Note: the PDK is modified. The flow below ran on IHP SG13G2 with a modified .lib file, in which the cells' delays, pin capacitances and power were randomly rescaled. The results are therefore not those of the original IHP SG13G2. The other PDK files (.lef, .gds, wire RC) are unchanged.

**config.mk**
```make
export PLATFORM = ihp-sg13g2
export DESIGN_NAME = uart_mmio_responder
export DESIGN_NICKNAME = d
export VERILOG_FILES = /design/src/rtl/uart_mmio_pkg.sv /design/src/rtl/uart_mmio_fifo.sv /design/src/rtl/uart_mmio_responder.sv
export SDC_FILE = /design/constraint.sdc
export NUM_CORES = 1
export LEC_CHECK = 0
export ABC_AREA = 1
export BUFFER_PORTS_ARGS = -buffer_cell sg13g2_buf_4
export CAP_MARGIN = 20
export CORE_MARGIN = 25
export CORE_UTILIZATION = 55
export CTS_BUF_LIST = sg13g2_buf_4 sg13g2_buf_8 sg13g2_buf_16
export CTS_CLUSTER_DIAMETER = 80
export DETAILED_ROUTE_END_ITERATION = 8
export GPL_ROUTABILITY_DRIVEN = 0
export LIB_FILES = /design/modified/sg13g2_stdcell_typ_1p20V_25C.lib
export PLACE_DENSITY = 0.86
export SYNTH_ARGS = -nofsm -noshare
export SYNTH_HDL_FRONTEND = slang
export SYNTH_SLANG_ARGS = --single-unit
```
**constraint.sdc**
```tcl
create_clock -name clk -period 2.4 [get_ports clk]
set_input_delay 0.12 -clock clk [delete_from_list [all_inputs] [get_ports clk]]
set_output_delay 0.12 -clock clk [all_outputs]
set_load 0.005 [all_outputs]
```
**src/rtl/uart_mmio_pkg.sv**
```systemverilog
// Shared register map, status bit positions and address decode for the
// UART MMIO responder.
package uart_mmio_pkg;

   localparam logic [31:0] ADDR_TX_STAT = 32'h8000_0000;
   localparam logic [31:0] ADDR_RX_STAT = 32'h8000_0004;
   localparam logic [31:0] ADDR_TX_DATA = 32'h8000_0008;
   localparam logic [31:0] ADDR_RX_DATA = 32'h8000_000C;

   localparam int unsigned TX_NF_BIT  = 0;
   localparam int unsigned TX_OVF_BIT = 1;

   typedef enum logic [2:0] {
      SEL_NONE,
      SEL_TX_STAT,
      SEL_RX_STAT,
      SEL_TX_DATA,
      SEL_RX_DATA
   } reg_sel_e;

   // Exact 32-bit match; anything else selects nothing.
   function automatic reg_sel_e decode_addr(input logic [31:0] a);
      reg_sel_e sel;
      case (a)
         ADDR_TX_STAT: sel = SEL_TX_STAT;
         ADDR_RX_STAT: sel = SEL_RX_STAT;
         ADDR_TX_DATA: sel = SEL_TX_DATA;
         ADDR_RX_DATA: sel = SEL_RX_DATA;
         default:      sel = SEL_NONE;
      endcase
      return sel;
   endfunction

endpackage

```
**src/rtl/uart_mmio_fifo.sv**
```systemverilog
// Byte FIFO with registered head; a push into a full FIFO is accepted only
// when a pop happens in the same cycle.
module uart_mmio_fifo #(
   parameter int unsigned DEPTH = 4,
   parameter int unsigned WIDTH = 8
) (
   input  logic             clk,
   input  logic             rst_n,
   input  logic             push_i,
   input  logic             pop_i,
   input  logic [WIDTH-1:0] wdata_i,
   output logic             full_o,
   output logic             empty_o,
   output logic [WIDTH-1:0] head_o
);

   localparam int unsigned PW = $clog2(DEPTH);
   localparam int unsigned CW = PW + 1;
   localparam logic [CW-1:0] FULL_CNT = CW'(DEPTH);

   logic [WIDTH-1:0] mem_q [DEPTH];
   logic [PW-1:0]    wr_ptr_q, wr_ptr_d;
   logic [PW-1:0]    rd_ptr_q, rd_ptr_d;
   logic [CW-1:0]    count_q, count_d;
   logic             do_push, do_pop;

   assign full_o  = (count_q == FULL_CNT);
   assign empty_o = (count_q == '0);
   assign head_o  = mem_q[rd_ptr_q];

   always_comb begin
      do_pop   = pop_i && !empty_o;
      do_push  = push_i && (!full_o || do_pop);
      wr_ptr_d = do_push ? wr_ptr_q + PW'(1) : wr_ptr_q;
      rd_ptr_d = do_pop  ? rd_ptr_q + PW'(1) : rd_ptr_q;
      count_d  = count_q;
      if (do_push && !do_pop) begin
         count_d = count_q + CW'(1);
      end else if (!do_push && do_pop) begin
         count_d = count_q - CW'(1);
      end
   end

   always_ff @(posedge clk or negedge rst_n) begin
      if (!rst_n) begin
         wr_ptr_q <= '0;
         rd_ptr_q <= '0;
         count_q  <= '0;
      end else begin
         wr_ptr_q <= wr_ptr_d;
         rd_ptr_q <= rd_ptr_d;
         count_q  <= count_d;
      end
   end

   // Storage carries no reset; validity is tracked by count_q alone.
   always_ff @(posedge clk) begin
      if (do_push) begin
         mem_q[wr_ptr_q] <= wdata_i;
      end
   end

endmodule

```
**src/rtl/uart_mmio_responder.sv**
```systemverilog
// Memory-mapped UART front end: CPU loads/stores to four registers, with TX
// and RX byte FIFOs between the CPU and the UART transmitter/receiver.
module uart_mmio_responder
   import uart_mmio_pkg::*;
#(
   parameter int unsigned TX_DEPTH = 4,
   parameter int unsigned RX_DEPTH = 4
) (
   input  logic        clk,
   input  logic        rst_n,
   input  logic [31:0] addr,
   input  logic [31:0] wdata,
   input  logic        we,
   input  logic        re,
   output logic [31:0] rdata,
   output logic [7:0]  tx_data,
   output logic        tx_valid,
   input  logic        tx_ready,
   input  logic [7:0]  rx_data,
   input  logic        rx_valid,
   output logic        rx_ready
);

   reg_sel_e    sel;
   logic        load;
   logic        tx_push, tx_pop, tx_full, tx_empty;
   logic        rx_push, rx_pop, rx_full, rx_empty;
   logic [7:0]  tx_head, rx_head;
   logic        tx_ovf_q, tx_ovf_d;
   logic [31:0] rdata_q, rdata_d;
   logic        unused_wdata;

   assign unused_wdata = ^wdata[31:8];

   // Handshake outputs depend only on FIFO state, never on the CPU strobes.
   assign tx_valid = !tx_empty;
   assign tx_data  = tx_head;
   assign rx_ready = !rx_full;
   assign rdata    = rdata_q;

   always_comb begin
      sel     = decode_addr(addr);
      load    = re && !we;
      tx_push = we && (sel == SEL_TX_DATA);
      tx_pop  = !tx_empty && tx_ready;
      rx_push = rx_valid && !rx_full;
      rx_pop  = load && (sel == SEL_RX_DATA) && !rx_empty;

      tx_ovf_d = tx_ovf_q;
      if (load && (sel == SEL_TX_STAT)) begin
         tx_ovf_d = 1'b0;
      end
      if (tx_push && tx_full && !tx_pop) begin
         tx_ovf_d = 1'b1;
      end

      rdata_d = rdata_q;
      if (load) begin
         rdata_d = '0;
         case (sel)
            SEL_TX_STAT: begin
               rdata_d[TX_OVF_BIT] = tx_ovf_q;
               rdata_d[TX_NF_BIT]  = !tx_full;
            end
            SEL_RX_STAT: rdata_d[0]   = !rx_empty;
            SEL_RX_DATA: rdata_d[7:0] = rx_empty ? 8'h00 : rx_head;
            default: ;
         endcase
      end
   end

   always_ff @(posedge clk or negedge rst_n) begin
      if (!rst_n) begin
         tx_ovf_q <= 1'b0;
         rdata_q  <= '0;
      end else begin
         tx_ovf_q <= tx_ovf_d;
         rdata_q  <= rdata_d;
      end
   end

   uart_mmio_fifo #(
      .DEPTH (TX_DEPTH),
      .WIDTH (8)
   ) u_tx_fifo (
      .clk     (clk),
      .rst_n   (rst_n),
      .push_i  (tx_push),
      .pop_i   (tx_pop),
      .wdata_i (wdata[7:0]),
      .full_o  (tx_full),
      .empty_o (tx_empty),
      .head_o  (tx_head)
   );

   uart_mmio_fifo #(
      .DEPTH (RX_DEPTH),
      .WIDTH (8)
   ) u_rx_fifo (
      .clk     (clk),
      .rst_n   (rst_n),
      .push_i  (rx_push),
      .pop_i   (rx_pop),
      .wdata_i (rx_data),
      .full_o  (rx_full),
      .empty_o (rx_empty),
      .head_o  (rx_head)
   );

endmodule

```
**ihp-sg13g2_excerpts/config.mk**
```make
# Excerpt of ihp-sg13g2/config.mk
# The design's config.mk overrides what is set with ?=.
export DONT_USE_CELLS += \
sg13g2_lgcp_1 \
sg13g2_sighold \
sg13g2_slgcp_1 \
sg13g2_dfrbp_2
export IO_PLACER_V ?= Metal2
export IO_PLACER_H ?= Metal3
export MIN_ROUTING_LAYER    ?= Metal2
export MAX_ROUTING_LAYER    ?= Metal5
```
**ihp-sg13g2_excerpts/tech.lef**
```lef
# Excerpt of ihp-sg13g2/lef/sg13g2_tech.lef
LAYER Metal2
  TYPE ROUTING ;
  DIRECTION VERTICAL ;
  PITCH 0.48 ;
  WIDTH 0.20 ;
END Metal2
LAYER Metal3
  TYPE ROUTING ;
  DIRECTION HORIZONTAL ;
  PITCH 0.42 ;
  WIDTH 0.20 ;
END Metal3
LAYER Metal4
  TYPE ROUTING ;
  DIRECTION VERTICAL ;
  PITCH 0.48 ;
  WIDTH 0.20 ;
END Metal4
LAYER Metal5
  TYPE ROUTING ;
  DIRECTION HORIZONTAL ;
  PITCH 0.42 ;
  WIDTH 0.20 ;
END Metal5
# Excerpt of ihp-sg13g2/lef/sg13g2_stdcell.lef
SITE CoreSite
  CLASS CORE ;
  SIZE 0.48 BY 3.78 ;
END CoreSite
```
**ihp-sg13g2_excerpts/setRC.tcl**
```tcl
# Excerpt of ihp-sg13g2/setRC.tcl
# Resistance in kohm and capacitance in pF, per um of wire. Final timing uses extracted values instead.
set_layer_rc -layer Metal2 -resistance 2.53519E-03 -capacitance 1.69121E-04
set_layer_rc -layer Metal3 -resistance 1.54329E-03 -capacitance 1.82832E-04
set_layer_rc -layer Metal4 -resistance 6.31424E-04 -capacitance 1.66454E-04
set_layer_rc -layer Metal5 -resistance 6.84051E-04 -capacitance 8.57431E-05
set_wire_rc -signal -resistance 2.07259E-03 -capacitance 1.73072E-04
set_wire_rc -clock -resistance 2.48603E-03 -capacitance 1.44812E-04
```
**ihp-sg13g2_excerpts/modified/cells.lib**
```liberty
/* Modified .lib (not the original IHP SG13G2 values) */
/* Excerpt of the modified library that the flow read. Cells: for some kinds of gate, the type with
   the most instances after synthesis of run 1. Some cells of the worst setup path after layout of
   run 1 are included. Delay tables are given for some arcs of that path, cut to the rows and
   columns near its slews and loads. Further tables are examples, with their first few index points
   only. Other cells, attributes and tables are omitted. */
/* /design/modified/sg13g2_stdcell_typ_1p20V_25C.lib (modified) */
library (sg13g2_stdcell_typ_1p20V_25C) {
  delay_model : table_lookup;
  capacitive_load_unit (1,pf);
  leakage_power_unit : "1pW";
  time_unit : "1ns";
  voltage_unit : "1V";
  nom_voltage : 1.2;
  power_lut_template (POWER_7x7ds1) {
    variable_1 : input_transition_time;
    variable_2 : total_output_net_capacitance;
  }
  lu_table_template (TIMING_DELAY_7x7ds1) {
    variable_1 : input_net_transition;
    variable_2 : total_output_net_capacitance;
  }
  power_lut_template (passive_POWER_7x1ds1) {
    variable_1 : input_transition_time;
  }
  cell (sg13g2_a21oi_1) {
    area : 9.072;
    cell_leakage_power : 68.6862;
    pin (Y) {
      direction : "output";
      function : "!((A1*A2)+B1)";
      timing () {
        related_pin : "A1";
        timing_sense : negative_unate;
        timing_type : combinational;
        cell_rise (TIMING_DELAY_7x7ds1) {
          index_1 ("0.0186, 0.0966, 0.174");
          index_2 ("0.001, 0.0234");
          values ( \
            "0.0698962, 0.266267", \
            "0.108245, 0.314631", \
            "0.129238, 0.355293" \
          );
        }
      }
    }
    pin (A1) {
      direction : "input";
      capacitance : 0.0030742;
      rise_capacitance : 0.00304564;
      fall_capacitance : 0.00310276;
    }
    pin (A2) {
      direction : "input";
      capacitance : 0.00311048;
      rise_capacitance : 0.00315774;
      fall_capacitance : 0.00306322;
    }
    pin (B1) {
      direction : "input";
      capacitance : 0.00293586;
      rise_capacitance : 0.00300778;
      fall_capacitance : 0.00286395;
    }
  }
  cell (sg13g2_and2_1) {
    area : 9.072;
    cell_leakage_power : 107.336;
    pin (X) {
      direction : "output";
      function : "(A*B)";
      timing () {
        related_pin : "A";
        timing_sense : positive_unate;
        timing_type : combinational;
        cell_rise (TIMING_DELAY_7x7ds1) {
          index_1 ("0.0186, 0.0966");
          index_2 ("0.001, 0.0234");
          values ( \
            "0.0656345, 0.133731", \
            "0.0975023, 0.166563" \
          );
        }
      }
    }
    pin (A) {
      direction : "input";
      capacitance : 0.0029748;
      rise_capacitance : 0.00297691;
      fall_capacitance : 0.00297267;
    }
    pin (B) {
      direction : "input";
      capacitance : 0.00296726;
      rise_capacitance : 0.00302971;
      fall_capacitance : 0.00290481;
    }
  }
  cell (sg13g2_buf_1) {
    area : 7.2576;
    cell_leakage_power : 112.523;
    pin (X) {
      direction : "output";
      function : "A";
      timing () {
        related_pin : "A";
        timing_sense : positive_unate;
        timing_type : combinational;
        cell_rise (TIMING_DELAY_7x7ds1) {
          index_1 ("0.0966, 0.174, 0.3294");
          index_2 ("0.001, 0.0234, 0.039, 0.0648");
          values ( \
            "0.0962502, 0.173104, 0.223735, 0.30704", \
            "0.120394, 0.198104, 0.248638, 0.332084", \
            "0.154173, 0.235137, 0.285576, 0.368645" \
          );
        }
      }
    }
    pin (A) {
      direction : "input";
      capacitance : 0.00235393;
      rise_capacitance : 0.00238444;
      fall_capacitance : 0.00232341;
    }
  }
  cell (sg13g2_dfrbpq_1) {
    area : 48.9888;
    cell_leakage_power : 510.516;
    pin (Q) {
      direction : "output";
      function : "IQ";
      timing () {
        related_pin : "CLK";
        timing_sense : non_unate;
        timing_type : rising_edge;
        cell_rise (TIMING_DELAY_7x7ds1) {
          index_1 ("0.0186, 0.0966");
          index_2 ("0.0234, 0.039");
          values ( \
            "0.310178, 0.370821", \
            "0.363583, 0.424388" \
          );
        }
      }
    }
    pin (CLK) {
      direction : "input";
      capacitance : 0.00368367;
      rise_capacitance : 0.00394924;
      fall_capacitance : 0.00337385;
      internal_power () {
        rise_power (passive_POWER_7x1ds1) {
          index_1 ("0.0186, 0.0966");
          values ( \
            "0.00817463, 0.00788877" \
          );
        }
      }
    }
    pin (D) {
      direction : "input";
      capacitance : 0.00188809;
      rise_capacitance : 0.00187467;
      fall_capacitance : 0.00190153;
    }
    pin (RESET_B) {
      direction : "input";
      capacitance : 0.00676526;
      rise_capacitance : 0.00677846;
      fall_capacitance : 0.00675425;
    }
    ff (IQ,IQN) {
      clear : "RESET_B'";
      clocked_on : "CLK";
      next_state : "D";
    }
  }
  cell (sg13g2_inv_1) {
    area : 5.4432;
    cell_leakage_power : 61.1131;
    pin (Y) {
      direction : "output";
      function : "!(A)";
      timing () {
        related_pin : "A";
        timing_sense : negative_unate;
        timing_type : combinational;
        cell_rise (TIMING_DELAY_7x7ds1) {
          index_1 ("0.0186, 0.0966");
          index_2 ("0.001, 0.0234");
          values ( \
            "0.0269398, 0.111215", \
            "0.0521818, 0.166866" \
          );
        }
      }
    }
    pin (A) {
      direction : "input";
      capacitance : 0.00332624;
      rise_capacitance : 0.00338627;
      fall_capacitance : 0.00326622;
    }
  }
  cell (sg13g2_mux2_1) {
    area : 18.144;
    cell_leakage_power : 194.608;
    pin (X) {
      direction : "output";
      function : "(!S*A0)+(S*A1)";
      timing () {
        related_pin : "A0";
        timing_sense : positive_unate;
        timing_type : combinational;
        cell_rise (TIMING_DELAY_7x7ds1) {
          index_1 ("0.0186, 0.0966");
          index_2 ("0.001, 0.0234, 0.039");
          values ( \
            "0.0637652, 0.120764, 0.156591", \
            "0.0924288, 0.149696, 0.185601" \
          );
        }
      }
    }
    pin (A0) {
      direction : "input";
      capacitance : 0.00322544;
      rise_capacitance : 0.00327469;
      fall_capacitance : 0.00317617;
    }
    pin (A1) {
      direction : "input";
      capacitance : 0.00334615;
      rise_capacitance : 0.0033952;
      fall_capacitance : 0.00329709;
    }
    pin (S) {
      direction : "input";
      capacitance : 0.00585836;
      rise_capacitance : 0.00591204;
      fall_capacitance : 0.00580467;
    }
  }
  cell (sg13g2_nand2_1) {
    area : 7.2576;
    cell_leakage_power : 43.8726;
    pin (Y) {
      direction : "output";
      function : "!(A*B)";
      timing () {
        related_pin : "A";
        timing_sense : negative_unate;
        timing_type : combinational;
        cell_rise (TIMING_DELAY_7x7ds1) {
          index_1 ("0.0186, 0.0966");
          index_2 ("0.001, 0.0234");
          values ( \
            "0.0188559, 0.072094", \
            "0.0362756, 0.107496" \
          );
        }
      }
      internal_power () {
        related_pin : "B";
        rise_power (POWER_7x7ds1) {
          index_1 ("0.0186, 0.0966, 0.174");
          index_2 ("0.001, 0.0234");
          values ( \
            "0.00136189, 0.00146489", \
            "0.00125538, 0.00136985", \
            "0.0013366, 0.0013268" \
          );
        }
      }
    }
    pin (A) {
      direction : "input";
      capacitance : 0.00383829;
      rise_capacitance : 0.00389376;
      fall_capacitance : 0.00378281;
    }
    pin (B) {
      direction : "input";
      capacitance : 0.0039609;
      rise_capacitance : 0.00411772;
      fall_capacitance : 0.00380407;
    }
  }
  cell (sg13g2_nor2_1) {
    area : 7.2576;
    cell_leakage_power : 84.582;
    pin (Y) {
      direction : "output";
      function : "!(A+B)";
      timing () {
        related_pin : "A";
        timing_sense : negative_unate;
        timing_type : combinational;
        cell_rise (TIMING_DELAY_7x7ds1) {
          index_1 ("0.0186, 0.0966");
          index_2 ("0.001, 0.0234");
          values ( \
            "0.0465622, 0.191938", \
            "0.0728278, 0.226484" \
          );
        }
      }
    }
    pin (A) {
      direction : "input";
      capacitance : 0.00291905;
      rise_capacitance : 0.00289169;
      fall_capacitance : 0.00294641;
    }
    pin (B) {
      direction : "input";
      capacitance : 0.0028023;
      rise_capacitance : 0.00287306;
      fall_capacitance : 0.00273153;
    }
  }
  cell (sg13g2_o21ai_1) {
    area : 9.072;
    cell_leakage_power : 103.845;
    pin (Y) {
      direction : "output";
      function : "!((A1+A2)*B1)";
      timing () {
        related_pin : "A1";
        timing_sense : negative_unate;
        timing_type : combinational;
        cell_fall (TIMING_DELAY_7x7ds1) {
          index_1 ("0.0966, 0.174, 0.3294, 0.6408");
          index_2 ("0.001, 0.0234, 0.039");
          values ( \
            "0.0878546, 0.211866, 0.290082", \
            "0.107863, 0.247558, 0.328864", \
            "0.133764, 0.305459, 0.395941", \
            "0.16511, 0.39415, 0.503843" \
          );
        }
      }
      timing () {
        related_pin : "A2";
        timing_sense : negative_unate;
        timing_type : combinational;
        cell_rise (TIMING_DELAY_7x7ds1) {
          index_1 ("0.0186, 0.0966, 0.174");
          index_2 ("0.001, 0.0234");
          values ( \
            "0.0701806, 0.259637", \
            "0.105477, 0.30239", \
            "0.13025, 0.344154" \
          );
        }
      }
      internal_power () {
        related_pin : "B1";
        rise_power (POWER_7x7ds1) {
          index_1 ("0.0186, 0.0966, 0.174");
          index_2 ("0.001, 0.0234, 0.039");
          values ( \
            "0.0012946, 0.00168719, 0.00168136", \
            "0.00117737, 0.00150676, 0.00153655", \
            "0.00129071, 0.00139619, 0.00150042" \
          );
        }
      }
    }
    pin (A1) {
      direction : "input";
      capacitance : 0.00445045;
      rise_capacitance : 0.00457272;
      fall_capacitance : 0.00432817;
    }
    pin (A2) {
      direction : "input";
      capacitance : 0.00440959;
      rise_capacitance : 0.00465635;
      fall_capacitance : 0.00416283;
    }
    pin (B1) {
      direction : "input";
      capacitance : 0.00423671;
      rise_capacitance : 0.0043555;
      fall_capacitance : 0.00411792;
    }
  }
  cell (sg13g2_tiehi) {
    area : 7.2576;
    cell_leakage_power : 57.4854;
    pin (L_HI) {
      direction : "output";
      function : "1";
    }
  }
  cell (sg13g2_xnor2_1) {
    area : 14.5152;
    cell_leakage_power : 138.285;
    pin (Y) {
      direction : "output";
      function : "!(A^B)";
      timing () {
        related_pin : "A";
        timing_sense : non_unate;
        timing_type : combinational;
        cell_rise (TIMING_DELAY_7x7ds1) {
          index_1 ("0.0186, 0.0966");
          index_2 ("0.001, 0.0234");
          values ( \
            "0.0576599, 0.1976", \
            "0.0868541, 0.231698" \
          );
        }
      }
    }
    pin (A) {
      direction : "input";
      capacitance : 0.0059591;
      rise_capacitance : 0.00599428;
      fall_capacitance : 0.00592392;
    }
    pin (B) {
      direction : "input";
      capacitance : 0.00539361;
      rise_capacitance : 0.00541619;
      fall_capacitance : 0.00537103;
    }
  }
}
```
Results with the modified .lib:
Word-level counts from Yosys, hierarchy flattened. Memory sizes are Yosys's and may differ from the RTL's. Cells that the tools add are included.

Flip-flop bits (word level): 23. Bits in writable memories: 64. Input port bits: 78. Output and inout bits: 42. Logic and storage cells: 77. Memories kept: 2.

Memories: u_rx_fifo.mem_q (depth 4, bits a word 8, rd ports 1, clocked after Yosys merged registers in 0, write ports 1, RTL line uart_mmio_fifo.sv:21) `logic [WIDTH-1:0] mem_q [DEPTH];`; u_tx_fifo.mem_q (depth 4, bits a word 8, rd ports 1, clocked after Yosys merged registers in 0, write ports 1, RTL line uart_mmio_fifo.sv:21).

Add/subtract/negate cells: 8. Equality and inequality tests: 10. Multiplexer cells: 15. Reduce and logical (&&, ||, !) cells: 34.

Operators with widths (number): $eq A32 B32 Y1 const B (4); $logic_and A1 B1 Y1 (17); $mux W3 (4); $pmux W3 S4 (1); $logic_not A1 Y1 (10); $eq A3 B3 Y1 const B (3); $add A2 B1 Y2 const B (4); $mux W8 (1); $add A3 B1 Y3 const B (2); $eq A3 B2 Y1 const B (2); $logic_not A3 Y1 (2); $mux W1 (6); $mux W6 (1); $reduce_bool A2 Y1 (3); $sub A3 B1 Y3 const B (2); $eq A3 B1 Y1 const B (1); $pmux W1 S3 (1); $logic_or A1 B1 Y1 (2); $pmux W1 S2 (1).

Longest topological paths before layout. Gate-level depths: netlist of run 1.

Depth after elaboration: 12. Gate-level depth with buffers: 12.

Cells and area by module. Synthesis of run 1 repeated with hierarchy kept, for this count alone.

Cells, all modules: 544. Area, all modules: 8310.0 um^2.

By module, submodules not included: uart_mmio_fifo at u_tx_fifo (instances 1, cells an instance 216, area each 3579.8 um^2, seq. area each 1910.6 um^2); uart_mmio_fifo at u_rx_fifo (instances 1, cells an instance 211, area each 3422.0 um^2, seq. area each 1910.6 um^2); uart_mmio_responder (instances 1, cells an instance 117, area each 1308.2 um^2, seq. area each 440.9 um^2).

Least setup slack after synthesis of run 1. No wires, ideal clock.

Kind: register to register. Start: register u_tx_fifo.count_q[0]. End: memory u_tx_fifo.mem_q[3][0]. Library setup time: 0.166 ns. Arrival time: 1.040 ns. Path slack: 1.194 ns. Cell stages (with the launch flop): 10. Buffers on the path: 2. Clock period less this slack: 1.206 ns. Cell sequence: dfrbpq_1 nor2_2 inv_1 nor2_1 nand2b_2 nor2b_2 buf_8 buf_8 nand3_1 nand2_1.

Longest elaborated chain between the ends: 8. Elaborated cells on any way between the ends: 10. Those cells by class: eq/ne (1); mux (2); reduce/logical (7).

RTL lines: start: declaration (RTL line uart_mmio_fifo.sv:24) `logic [CW-1:0] count_q, count_d;`; start signal: assignment (RTL line uart_mmio_fifo.sv:52) `count_q <= count_d;`; $logic_not A3 Y1 (RTL line uart_mmio_fifo.sv:28) `assign empty_o = (count_q == '0);`; $logic_not A1 Y1 (RTL line uart_mmio_fifo.sv:32, uart_mmio_responder.sv:45); $logic_and A1 B1 Y1 (RTL line uart_mmio_responder.sv:45) `tx_pop = !tx_empty && tx_ready;`; $logic_and A1 B1 Y1 (RTL line uart_mmio_fifo.sv:32) `do_pop = pop_i && !empty_o;`; $logic_or A1 B1 Y1 (*) (RTL line uart_mmio_fifo.sv:33) `do_push = push_i && (!full_o || do_pop);`; $logic_and A1 B1 Y1 (*) (RTL line uart_mmio_fifo.sv:33); $mux W1 (*) (RTL line uart_mmio_fifo.sv:58) `if (do_push) begin`; $mux W1 (not written as such) (*) (RTL line uart_mmio_fifo.sv:59) `mem_q[wr_ptr_q] <= wdata_i;`; end: declaration (RTL line uart_mmio_fifo.sv:21).

Mark *: on every way between the ends. The rest lies on a longest branch, timed or not.

Worst setup path in the final report of run 1.
Start: register u_tx_fifo.rd_ptr_q[0]. End: output port tx_data[4].

Longest elaborated chain between the ends: 1.

RTL lines: start: declaration (RTL line uart_mmio_fifo.sv:23) `logic [PW-1:0] rd_ptr_q, rd_ptr_d;`; start signal: assignment (RTL line uart_mmio_fifo.sv:51) `rd_ptr_q <= rd_ptr_d;`; $mem_v2 Z4 W8; end: declaration (RTL line uart_mmio_responder.sv:16) `output logic [7:0] tx_data,`.

No other way between the ends.

Cells and area after synthesis of run 1, for the excerpt's cell types.
Instances and area: nand2_1 (number 141, area of all instances 1023.3 um^2); dfrbpq_1 (number 87, area of all instances 4262.0 um^2); o21ai_1 (number 79, area of all instances 716.7 um^2); nor2_1 (number 52, area of all instances 377.4 um^2); inv_1 (number 49, area of all instances 266.7 um^2); buf_1 (number 34, area of all instances 246.8 um^2); a21oi_1 (number 17, area of all instances 154.2 um^2); mux2_1 (number 8, area of all instances 145.2 um^2); xnor2_1 (number 6, area of all instances 87.1 um^2); and2_1 (number 1, area of all instances 9.1 um^2); tiehi (number 1, area of all instances 7.3 um^2); other types (17) (number 106, area of all instances 1172.1 um^2); all cells (number 581, area of all instances 8467.8 um^2).

Worst setup path after layout of run 1, arc by arc. Extracted parasitics: loads include the wires, and delays are computed at the effective capacitance, not at the whole load.

Kind: register to output. Launch clock arrival: 0.5488 ns.

Arc by arc: dfrbpq_1 (pins CLK to Q, transitions rise to rise, wire delay to the input 0.0000 ns, input slew 0.0457 ns, fanout 5, load capacitance 0.0316 pF, cell delay 0.3601 ns, arrival at the output 0.9089 ns); buf_1 (pins A to X, transitions rise to rise, wire delay to the input 0.0012 ns, input slew 0.1874 ns, fanout 8, load capacitance 0.0388 pF, cell delay 0.2510 ns, arrival at the output 1.1611 ns); buf_1 (pins A to X, transitions rise to rise, wire delay to the input 0.0005 ns, input slew 0.1902 ns, fanout 8, load capacitance 0.0460 pF, cell delay 0.2747 ns, arrival at the output 1.4363 ns); o21ai_1 (pins A1 to Y, transitions rise to fall, wire delay to the input 0.0010 ns, input slew 0.2237 ns, fanout 1, load capacitance 0.0053 pF, cell delay 0.1449 ns, arrival at the output 1.5822 ns); o21ai_1 (pins A2 to Y, transitions fall to rise, wire delay to the input 0.0000 ns, input slew 0.0869 ns, fanout 1, load capacitance 0.0067 pF, cell delay 0.1506 ns, arrival at the output 1.7328 ns); buf_4 (pins A to X, transitions rise to rise, wire delay to the input 0.0001 ns, input slew 0.1272 ns, fanout 1, load capacitance 0.0082 pF, cell delay 0.1511 ns, arrival at the output 1.8840 ns).

Arrival time: 1.8841 ns. Data required time: 2.2800 ns. Path slack: 0.3959 ns.

Results with the modified .lib:
==> results of run 1 <==
area by class of cell:
class	count	area (µm²)
flip-flops and latches	87	4262
fillers	603	3830
multi-input cells	390	3377
repair buffers	126	1647
clock buffers	26	870.9
tie cells	88	638.7
inverters	52	295.7
flip-flops by register name, summed over array words and instances (netlist names):
name,count
rdata,8
tx_ovf_q,1
u_rx_fifo.count_q,3
u_rx_fifo.mem_q,32
u_rx_fifo.rd_ptr_q,2
u_rx_fifo.wr_ptr_q,2
u_tx_fifo.count_q,3
u_tx_fifo.mem_q,32
u_tx_fifo.rd_ptr_q,2
u_tx_fifo.wr_ptr_q,2
stage by stage:
| step | util [%] | hold slack [ns] | area, µm² | power (µW) |
|---|---|---|---|---|
| floorplan | - | 0.2337 | 9092 | 1638 |
| finish | 74.33 | 0.02233 | 11090 | 2811 |
| CTS | 74.33 | 0.006007 | 11090 | 2823 |
| global placement | 65.87 | 0.3285 | 9829 | 1699 |
| detailed placement | 65.87 | 0.3315 | 9829 | 1710 |
| global route | 74.33 | 0.03531 | 11090 | 2910 |
synthesized netlist by cell type:
master and instances:
nand2b_2 1, nor2_2 8, nor3_2 2, xnor2_1 6, xor2_1 3, mux2_1 8, tiehi 1, nor2_1 52
nand2_2 8, inv_1 49, dfrbpq_1 87, nand3b_1 2, nand2_1 141, tielo 1, o21ai_1 79, nand3_1 47
nor2b_2 2, buf_1 34, buf_2 6, inv_2 1, and2_1 1, buf_4 2, buf_8 8, nand4_1 2
inv_4 2, a21oi_1 17, nor2b_1 3, nand2b_1 8
layer usage:
metal	wire length (µm)	share of wire, %
Metal5	9	0.048
Metal4	1482	7.9
Metal3	6656	36
Metal2	10560	56
worst max path at each step:
stage | to | start | cells past startpoint | slack (ns)
detailed placement | u_rx_fifo.mem_q[3][6]$_DFFE_PP_ | u_rx_fifo.count_q[0]$_DFFE_PN0P_ | 7 | 0.73
finish | tx_data[4] | u_tx_fifo.rd_ptr_q[0]$_DFFE_PN0P_ | 5 | 0.40
global route | tx_data[5] | u_tx_fifo.rd_ptr_q[0]$_DFFE_PN0P_ | 5 | 0.28
CTS | tx_data[4] | u_tx_fifo.rd_ptr_q[0]$_DFFE_PN0P_ | 5 | 0.41
floorplan | u_tx_fifo.mem_q[3][0]$_DFFE_PP_ | u_tx_fifo.count_q[0]$_DFFE_PN0P_ | 9 | 1.19
global placement | u_rx_fifo.mem_q[3][4]$_DFFE_PP_ | u_rx_fifo.count_q[0]$_DFFE_PN0P_ | 7 | 0.76
critical path: stages (launching register included):
cell      delay, ns
dfrbpq_1       0.36
buf_1          0.25
buf_1          0.27
o21ai_1        0.14
o21ai_1        0.15
buf_4          0.15
cell families after synthesis:
group | count (synthesis)
other | 2
and+or+nand+nor | 277
DFF | 87
muxes | 8
xor gates and xnor gates | 9
AOI/OAI and AO/OA | 96
buffers and inverters | 102
power by group:
group,switching [µW],internal [µW],total (µW)
Sequential,28.6,1490,1510
Clock,521,574,1100
Combinational,139,62.9,202
Total,689,2120,2810
==> impl_metrics.ini, run 1 <==
[critical_path]
regToRegEndpoint = u_rx_fifo.mem_q[0][5]$_DFFE_PP_
cp_max_fo = 8
r2r_setup_slack_ns = 0.64
cp.required_ns = 2.28
rr_worst_depth = 8
worstPathArrival_ns = 1.88
critPathCaptureType = output port
startpoint_type = flop
critical_path_class = flop to output port
r2r-start = u_rx_fifo.count_q[0]$_DFFE_PN0P_

[global_route]
grt_pass1_vias = 4209
use_metal3_pct = 10.67
grt_max_degree = 17
use_metal4_pct = 0.5655
grt_pass1_wl_um = 29300
track_usage_pct = 8.377
top_usage_layer = Metal2
overflow = 0
metal2_usage_pct = 23.85
antenna_found_initial = 0

[final_layout]
final_nets = 840
layout_common_cells = 141 x nand2_1, 87 x dfrbpq_1, 81 x buf_4
final_common_cell = nand2_1
antenna_cells = 0
instances_no_fill = 769
drive_above_1_share_pct = 15.73
area_growth_pct = 30.98

[logic_synthesis]
synth_comb_area_leader = simple AND/OR/NAND/NOR gates
synth_mux_area_share_pct = 1.714
synth-compound-area-share_pct = 10.28
synthesis.instances = 581
yosysWarningCount = 1
synth_top_area_share_pct = 50.33
yosysSeqAreaShare_pct = 50.33
netlist_area_um2 = 8468
ys_types = 28
avgSynthCellArea_um2 = 14.57
synth-seq-cells = 87
synth_xor_area_share_pct = 1.543
yosys.area_share.simple_pct = 26.33
netlist_top_cells_area = dfrbpq_1 50%, nand2_1 12%, o21ai_1 8.5%
synth_area_leader_cell = dfrbpq_1

[die]
dieArea_um2 = 30300
start_util_pct = 56.75
pin_count = 120
rows = 32
taps = 0
core_um2 = 14920
die_y_um = 174.1
die_w_um = 174.1

[outcome]
status = complete, but fails checks
violations = fanout limit

[min_path]
whs_path_depth = 8
hp-class = primary input to flop
hold_path_end = u_tx_fifo.wr_ptr_q[0]$_DFFE_PN0P_
hp-start = addr[27]

[place]
dp_cells = 719
preCtsSetupSlack_ns = 0.7296
numPortBuffers = 71
dp_hpwl_um = 13620

[route]
firstDrtPassIters = 5
post_drt_wl_per_cell_um = 24.33
viasPerCell = 5.612
ant_nets = 0
drcViolationCount = 0
drtIter0Drc = 325
vias = 4316
wl_um = 18710

[power_and_ir_drop]
vdd_drop_max_uv = 6202
power.density_nw_per_um2 = 253.5
power.leakage_uw = 0.3183

[clock_network]
cts-resized-gates = 0
root_buffer = buf_4
path_clk_slew_ns = 0.05
cts_hold_repair.buffers = 24
cts_tree = done
cts.sinks = 87
clockBufferDepth = 2
h-tree-depth = 4
cts_made_buffers = 17
clk_latency_ns = 0.55
post-cts-setup-buffers = 0

[timing]
hold_viol_final = 0
rsz0062_at_grt = no
final.setup.worst_slack_ns = 0.3959
finalSetupViolCount = 0
tightest_slew_ns = 0.6588
post-route-period-util_pct = 83.50
skew_ns = 0.005315
slew_headroom_pct = 73.73
max_freq_ghz = 0.4990
drv_slew = 0
setup_tns_ns = 0
fin_crit_ns = 2.004
drv_fanout = 1

[run]
cap_violations = 0
(Power assumes the default switching activity.)
==> run 2, diff against run 1 <==
- ABC_AREA: 1 -> 0
- CORE_UTILIZATION: 55 -> 49
- PLACE_DENSITY: 0.86 -> 0.83
- clock period: 2.4 -> 1.8 ns (I/O delays scaled with it)
Results with the modified .lib:
==> run 2 against run 1 <==
Largest cell class unchanged; clock-buffer cell count unchanged; the run still ends with fanout limit unresolved; highest routed layer is now Metal4; global-route usage decreased by 1.2 points; utilization down 2.4 points; first-iteration DRC count decreased by 13%.
==> impl_metrics.ini, run 2 <==
[global_route]
antenna_found_initial = 0
grt_max_degree = 17
metal2_usage_pct = 20.31
track_usage_pct = 7.183
grt_pass1_vias = 3322
grt_pass1_wl_um = 24720
top_usage_layer = Metal2
use_metal4_pct = 1.094
use_metal3_pct = 8.808
overflow = 0

[critical_path]
cp_slowest_cell = dlygate4sd3_1
cp.required_ns = 2.19
worstPathArrival_ns = 2.11
cp_top_family = buffers and inverters
cp_cell_sequence = dlygate4sd3_1 -> buf_4 -> nor2_1 -> dlygate4sd3_1 -> nand2_1 -> nor4_2 -> buf_2 -> nand4_1 -> buf_4 -> mux2_1
startpoint_type = primary input
cp_max_fo = 8
slowest_delay_ns = 0.46
crit_cells = 10
critPathCaptureType = flop
cp_num_buf_inv = 5
rr_worst_depth = 4
critical_path_class = primary input to flop

[min_path]
hp-class = primary input to flop
whs_path_depth = 6

[die]
taps = 0
dieArea_um2 = 31040
pin_count = 120
start_util_pct = 51.47
die_w_um = 176.2
core_um2 = 15150
rows = 32
die_y_um = 176.2

[timing]
slew_headroom_pct = 79.21
finalSetupViolCount = 0
rsz0062_at_grt = no
post-route-period-util_pct = 95.58
drv_slew = 0
max_freq_ghz = 0.5813
skew_ns = 0.005853
hold_viol_final = 0
setup_tns_ns = 0
drv_fanout = 1
whs_ns = 0.01861
fin_crit_ns = 1.720
tightest_slew_ns = 0.5213

[outcome]
status = complete, but fails checks
violations = fanout limit

[route]
drcViolationCount = 0
firstDrtPassIters = 4
wl_um = 16090
drtIter0Drc = 282
viasPerCell = 5.661
post_drt_wl_per_cell_um = 29.36
ant_nets = 0
vias = 3102

[logic_synthesis]
yosysMostFrequentCell = dfrbpq_1
synthesis.instances = 342
yosysSeqAreaShare_pct = 54.64
yosysWarningCount = 1
synth_common_cells = 87 x dfrbpq_1, 71 x mux2_1, 33 x buf_1, 16 x mux4_1, 15 x nand2_1
synth-main-ff-cell = dfrbpq_1
netlist_top_cells_area = dfrbpq_1 55%, mux2_1 17%, mux4_1 7.8%
synth_area_leader_cell = dfrbpq_1
netlist_area_um2 = 7800
avgSynthCellArea_um2 = 22.81
synth_top_area_share_pct = 54.64
ys_types = 32
synth-seq-cells = 87

[power_and_ir_drop]
power.leakage_uw = 0.3612
vdd_drop_max_uv = 8586
power.total_uw = 4576
power.density_nw_per_um2 = 419.9

[clock_network]
cts.sinks = 87
h-tree-depth = 4
root_buffer = buf_4
clk_latency_ns = 0.55
path_clk_slew_ns = 0.05
cts_made_buffers = 17
clockBufferDepth = 2
cts_tree = done

[final_layout]
final_nets = 619
drive_above_1_share_pct = 21.17
instances_no_fill = 548
final_common_cell = dfrbpq_1
layout_common_cells = 87 x dfrbpq_1, 84 x buf_4, 71 x mux2_1
antenna_cells = 0
area_growth_pct = 39.71

[place]
dp_hpwl_um = 11350
dp_cells = 477
numPortBuffers = 71

[run]
cap_violations = 0
## run 2: cell count changes after synthesis, moves of 8 or more
cell     previous run  this run
a21o_1              0         8
a21oi_1            17         6
inv_1              49        10
mux2_1              8        71
mux4_1              0        16
nand2_1           141        15
nand2_2             8         0
nand3_1            47         2
nor2_1             52        10
nor2_2              8         0
o21ai_1            79         8
## run 2: cells by family after synthesis
| logic type | after synthesis | share of synthesized area, % |
|---|---|---|
| muxes | 87 | 24.33 |
| DFF | 87 | 54.64 |
| and+or+nand+nor | 81 | 10.70 |
| buffers and inverters | 52 | 5.211 |
| AOI/OAI and AO/OA | 24 | 3.256 |
| xor gates and xnor gates | 9 | 1.675 |
| other | 2 | 0.1861 |
## run 2: path summary, 6_finish.rpt
path                                                           to                        startpoint  slack [ns]
worst min-delay path             u_rx_fifo.count_q[0]$_DFFE_PN0P_                          addr[28]        0.02
worst min register to register    u_rx_fifo.mem_q[2][5]$_DFFE_PP_   u_rx_fifo.mem_q[2][5]$_DFFE_PP_        0.40
worst max-delay path              u_tx_fifo.mem_q[3][5]$_DFFE_PP_                          addr[27]        0.08
max in group asynchronous       u_rx_fifo.rd_ptr_q[1]$_DFFE_PN0P_                             rst_n        1.06
min in group asynchronous        u_rx_fifo.count_q[1]$_DFFE_PN0P_                             rst_n        0.25
worst max register to register    u_rx_fifo.mem_q[2][2]$_DFFE_PP_  u_rx_fifo.count_q[0]$_DFFE_PN0P_        0.21
## run 2: layout make-up
type,instances,area (µm²)
fill,597,4257
timing repair buffer,136,1952
multi-input combinational,201,3119
sequential,87,4262
tie,88,638.7
clock buffer,26,870.9
inverter,10,54.43
## run 2: metrics by stage
stage	worst slack (ns)	utilization (%)	instance area, µm²
after floorplan	0.4058	-	8424
after detailed placement	0.1313	61.23	9279
final	0.07962	71.91	10900
after CTS	0.02091	71.93	10900
after global routing	0.01905	71.91	10900
after global placement	0.1556	61.23	9279
## run 2: repair_timing
action                                  4_1_cts  5_1_grt
resized for setup                             0        5
hold buffers                                 46        0
endpoints found under the setup margin        0       48
hold endpoints to repair                     82        0
setup buffers                                 0        1
## run 2: per-layer routing
layer	vias up	wire length [µm]
Metal4	0	888
Metal5	-	0
Metal3	96	5492
Metal2	1396	9708
Metal1	1610	-
## run 2: tightest hold or removal path, stage by stage
cell and delay [ns]:
buf_4 0.07, nor4_1 0.06, nand3b_1 0.04, nor4_1 0.05, buf_2 0.12, xnor2_1 0.08
## run 2: power by group
part / total (µW) / internal, µW / switching [µW]
combinational: 585 / 293 / 292
sequential: 2530 / 2340 / 190
clock: 1460 / 766 / 691
total: 4580 / 3400 / 1170
==> run 3, diff against run 2 <==
- CORE_ASPECT_RATIO: not set -> 0.5
- CTS_CLUSTER_SIZE: not set -> 7
Results with the modified .lib:
==> run 3 against run 2 <==
Largest power group unchanged; highest routed layer is now Metal5; routed wire length shrank 9.0%; total power down 1.0%; critical endpoint is now u_rx_fifo.mem_q[2][6]$_DFFE_PP_; via count fell by 5.9%; clock-buffer cell count unchanged; sequential power about the same; sequential share of layout area increased by 1.8 points; die area increased by 2.5%; worst hold slack better by 0.00063 ns; critical path depth shrank 6; cell count is 4.9% lower; maximum frequency is 6.3% higher; the run still ends with fanout limit unresolved.
==> impl_metrics.ini, run 3 (synthesized netlist as in run 2, its figures left out) <==
[outcome]
status = complete, but fails checks
violations = fanout limit

[final_layout]
fin_util_pct = 67.51
antenna_cells = 0
final_nets = 592
multi_input_area_um2 = 3117
drive_above_1_share_pct = 21.11
layout_common_cells = 87 x dfrbpq_1, 80 x buf_4, 71 x mux2_1
area_growth_pct = 33.64
final_common_cell = dfrbpq_1
seqCellArea_um2 = 4262
num-fill-cells = 659

[die]
die_w_um = 228.4
taps = 0
core_um2 = 15440
die_y_um = 139.2
dieArea_um2 = 31800
rows = 23
start_util_pct = 50.52
pin_count = 120

[clock_network]
clk_latency_ns = 0.36
root_buffer = buf_8
cts_made_buffers = 17
cts.sinks = 87
clockBufferDepth = 2
cts-resized-gates = 0
path_clk_slew_ns = 0.04
cts_tree = done
h-tree-depth = 4

[route]
vias = 2920
wl_um = 14640
post_drt_wl_per_cell_um = 28.10
drcViolationCount = 0
firstDrtPassIters = 4
ant_nets = 0
drtIter0Drc = 138
viasPerCell = 5.605

[critical_path]
cp_max_fo = 8
worstPathArrival_ns = 1.81
cp_slowest_cell = nand3b_1
cp_top_family = simple AND/OR/NAND/NOR gates
cp_cell_sequence = nor2_1 -> a21oi_2 -> nand3b_1 -> mux2_1
r2r-start = u_rx_fifo.count_q[1]$_DFFE_PN0P_
slowest_delay_ns = 0.50
cp.required_ns = 1.99
critical_path_class = flop to flop
cp_num_buf_inv = 0
worstSetupStartpoint = u_rx_fifo.count_q[1]$_DFFE_PN0P_
startpoint_type = flop
critPathCaptureType = flop

[timing]
hold_viol_final = 0
finalSetupViolCount = 0
drv_slew = 0
tightest_slew_ns = 0.5143
skew_ns = 0.005575
post-route-period-util_pct = 89.91
drv_fanout = 1
max_freq_ghz = 0.6179
whs_ns = 0.01924
final.setup.worst_slack_ns = 0.1816
slew_headroom_pct = 79.49
fin_crit_ns = 1.618
setup_tns_ns = 0
rsz0062_at_grt = no

[global_route]
metal2_usage_pct = 16.90
grt_pass1_vias = 3192
use_metal3_pct = 9.065
use_metal4_pct = 0
overflow = 0
grt_max_degree = 17
track_usage_pct = 6.276
top_usage_layer = Metal2
grt_pass1_wl_um = 22440
antenna_found_initial = 0

[power_and_ir_drop]
power.leakage_uw = 0.3949
power.density_nw_per_um2 = 434.5
vdd_drop_max_uv = 4016

[place]
numPortBuffers = 71
preCtsSetupSlack_ns = 0.1220
dp_hpwl_um = 11260

[min_path]
hp-class = primary input to asynchronous set/reset pin

[run]
cap_violations = 0
## run 3: changes by cell type in the layout (fill, tap and decap cells not counted)
cell,change
buf_1,+5
and4_2,-1
and4_1,+1
buf_4,-4
dlygate4sd3_1,-27
buf_2,-1
## run 3: area by class of cell
cell class | count | share of cell area (%)
multi-input cells | 201 | 29.90
tie cells | 88 | 6.127
inverters | 10 | 0.5222
clock buffers | 26 | 8.442
flip-flops and latches | 87 | 40.89
repair buffers | 109 | 14.12
## run 3: power by group
part | switching, µW | internal [µW]
registers | 189 | 2350
logic | 274 | 277
clock network | 694 | 744
total | 1160 | 3370
## run 3: worst paths after layout
check | slack [ns] | to | cells past startpoint
worst max-delay path | 0.18 | u_rx_fifo.mem_q[2][6]$_DFFE_PP_ | 4
worst min-delay path | 0.02 | rdata[1]$_DFFE_PN0P_ | 1
worst max register to register | 0.18 | u_rx_fifo.mem_q[2][6]$_DFFE_PP_ | 4
worst min register to register | 0.39 | u_rx_fifo.mem_q[3][4]$_DFFE_PP_ | 1
max in group asynchronous | 1.38 | u_tx_fifo.count_q[2]$_DFFE_PN0P_ | 2
min in group clk | 0.08 | u_rx_fifo.count_q[1]$_DFFE_PN0P_ | 4
## run 3: what timing repair did
item,4_1_cts,5_1_grt
endpoints found under the hold margin,66,0
endpoints found under the setup margin,0,0
setup buffers,0,0
hold buffers,17,0
## run 3: per-layer routing
| layer | up-vias | wire [µm] |
|---|---|---|
| Metal1 | 1547 | - |
| Metal2 | 1312 | 8891 |
| Metal3 | 59 | 5471 |
| Metal4 | 2 | 259 |
| Metal5 | - | 15 |
## run 3: metrics by stage
step / cell area (µm²) / cells / total power, µW
after floorplan: 8424 / 428 / 2901
after global placement: 9266 / 478 / 3056
after detailed placement: 9266 / 478 / 3095
after CTS: 10420 / 521 / 4559
after global routing: 10420 / 521 / 4731
final: 10420 / 521 / 4529
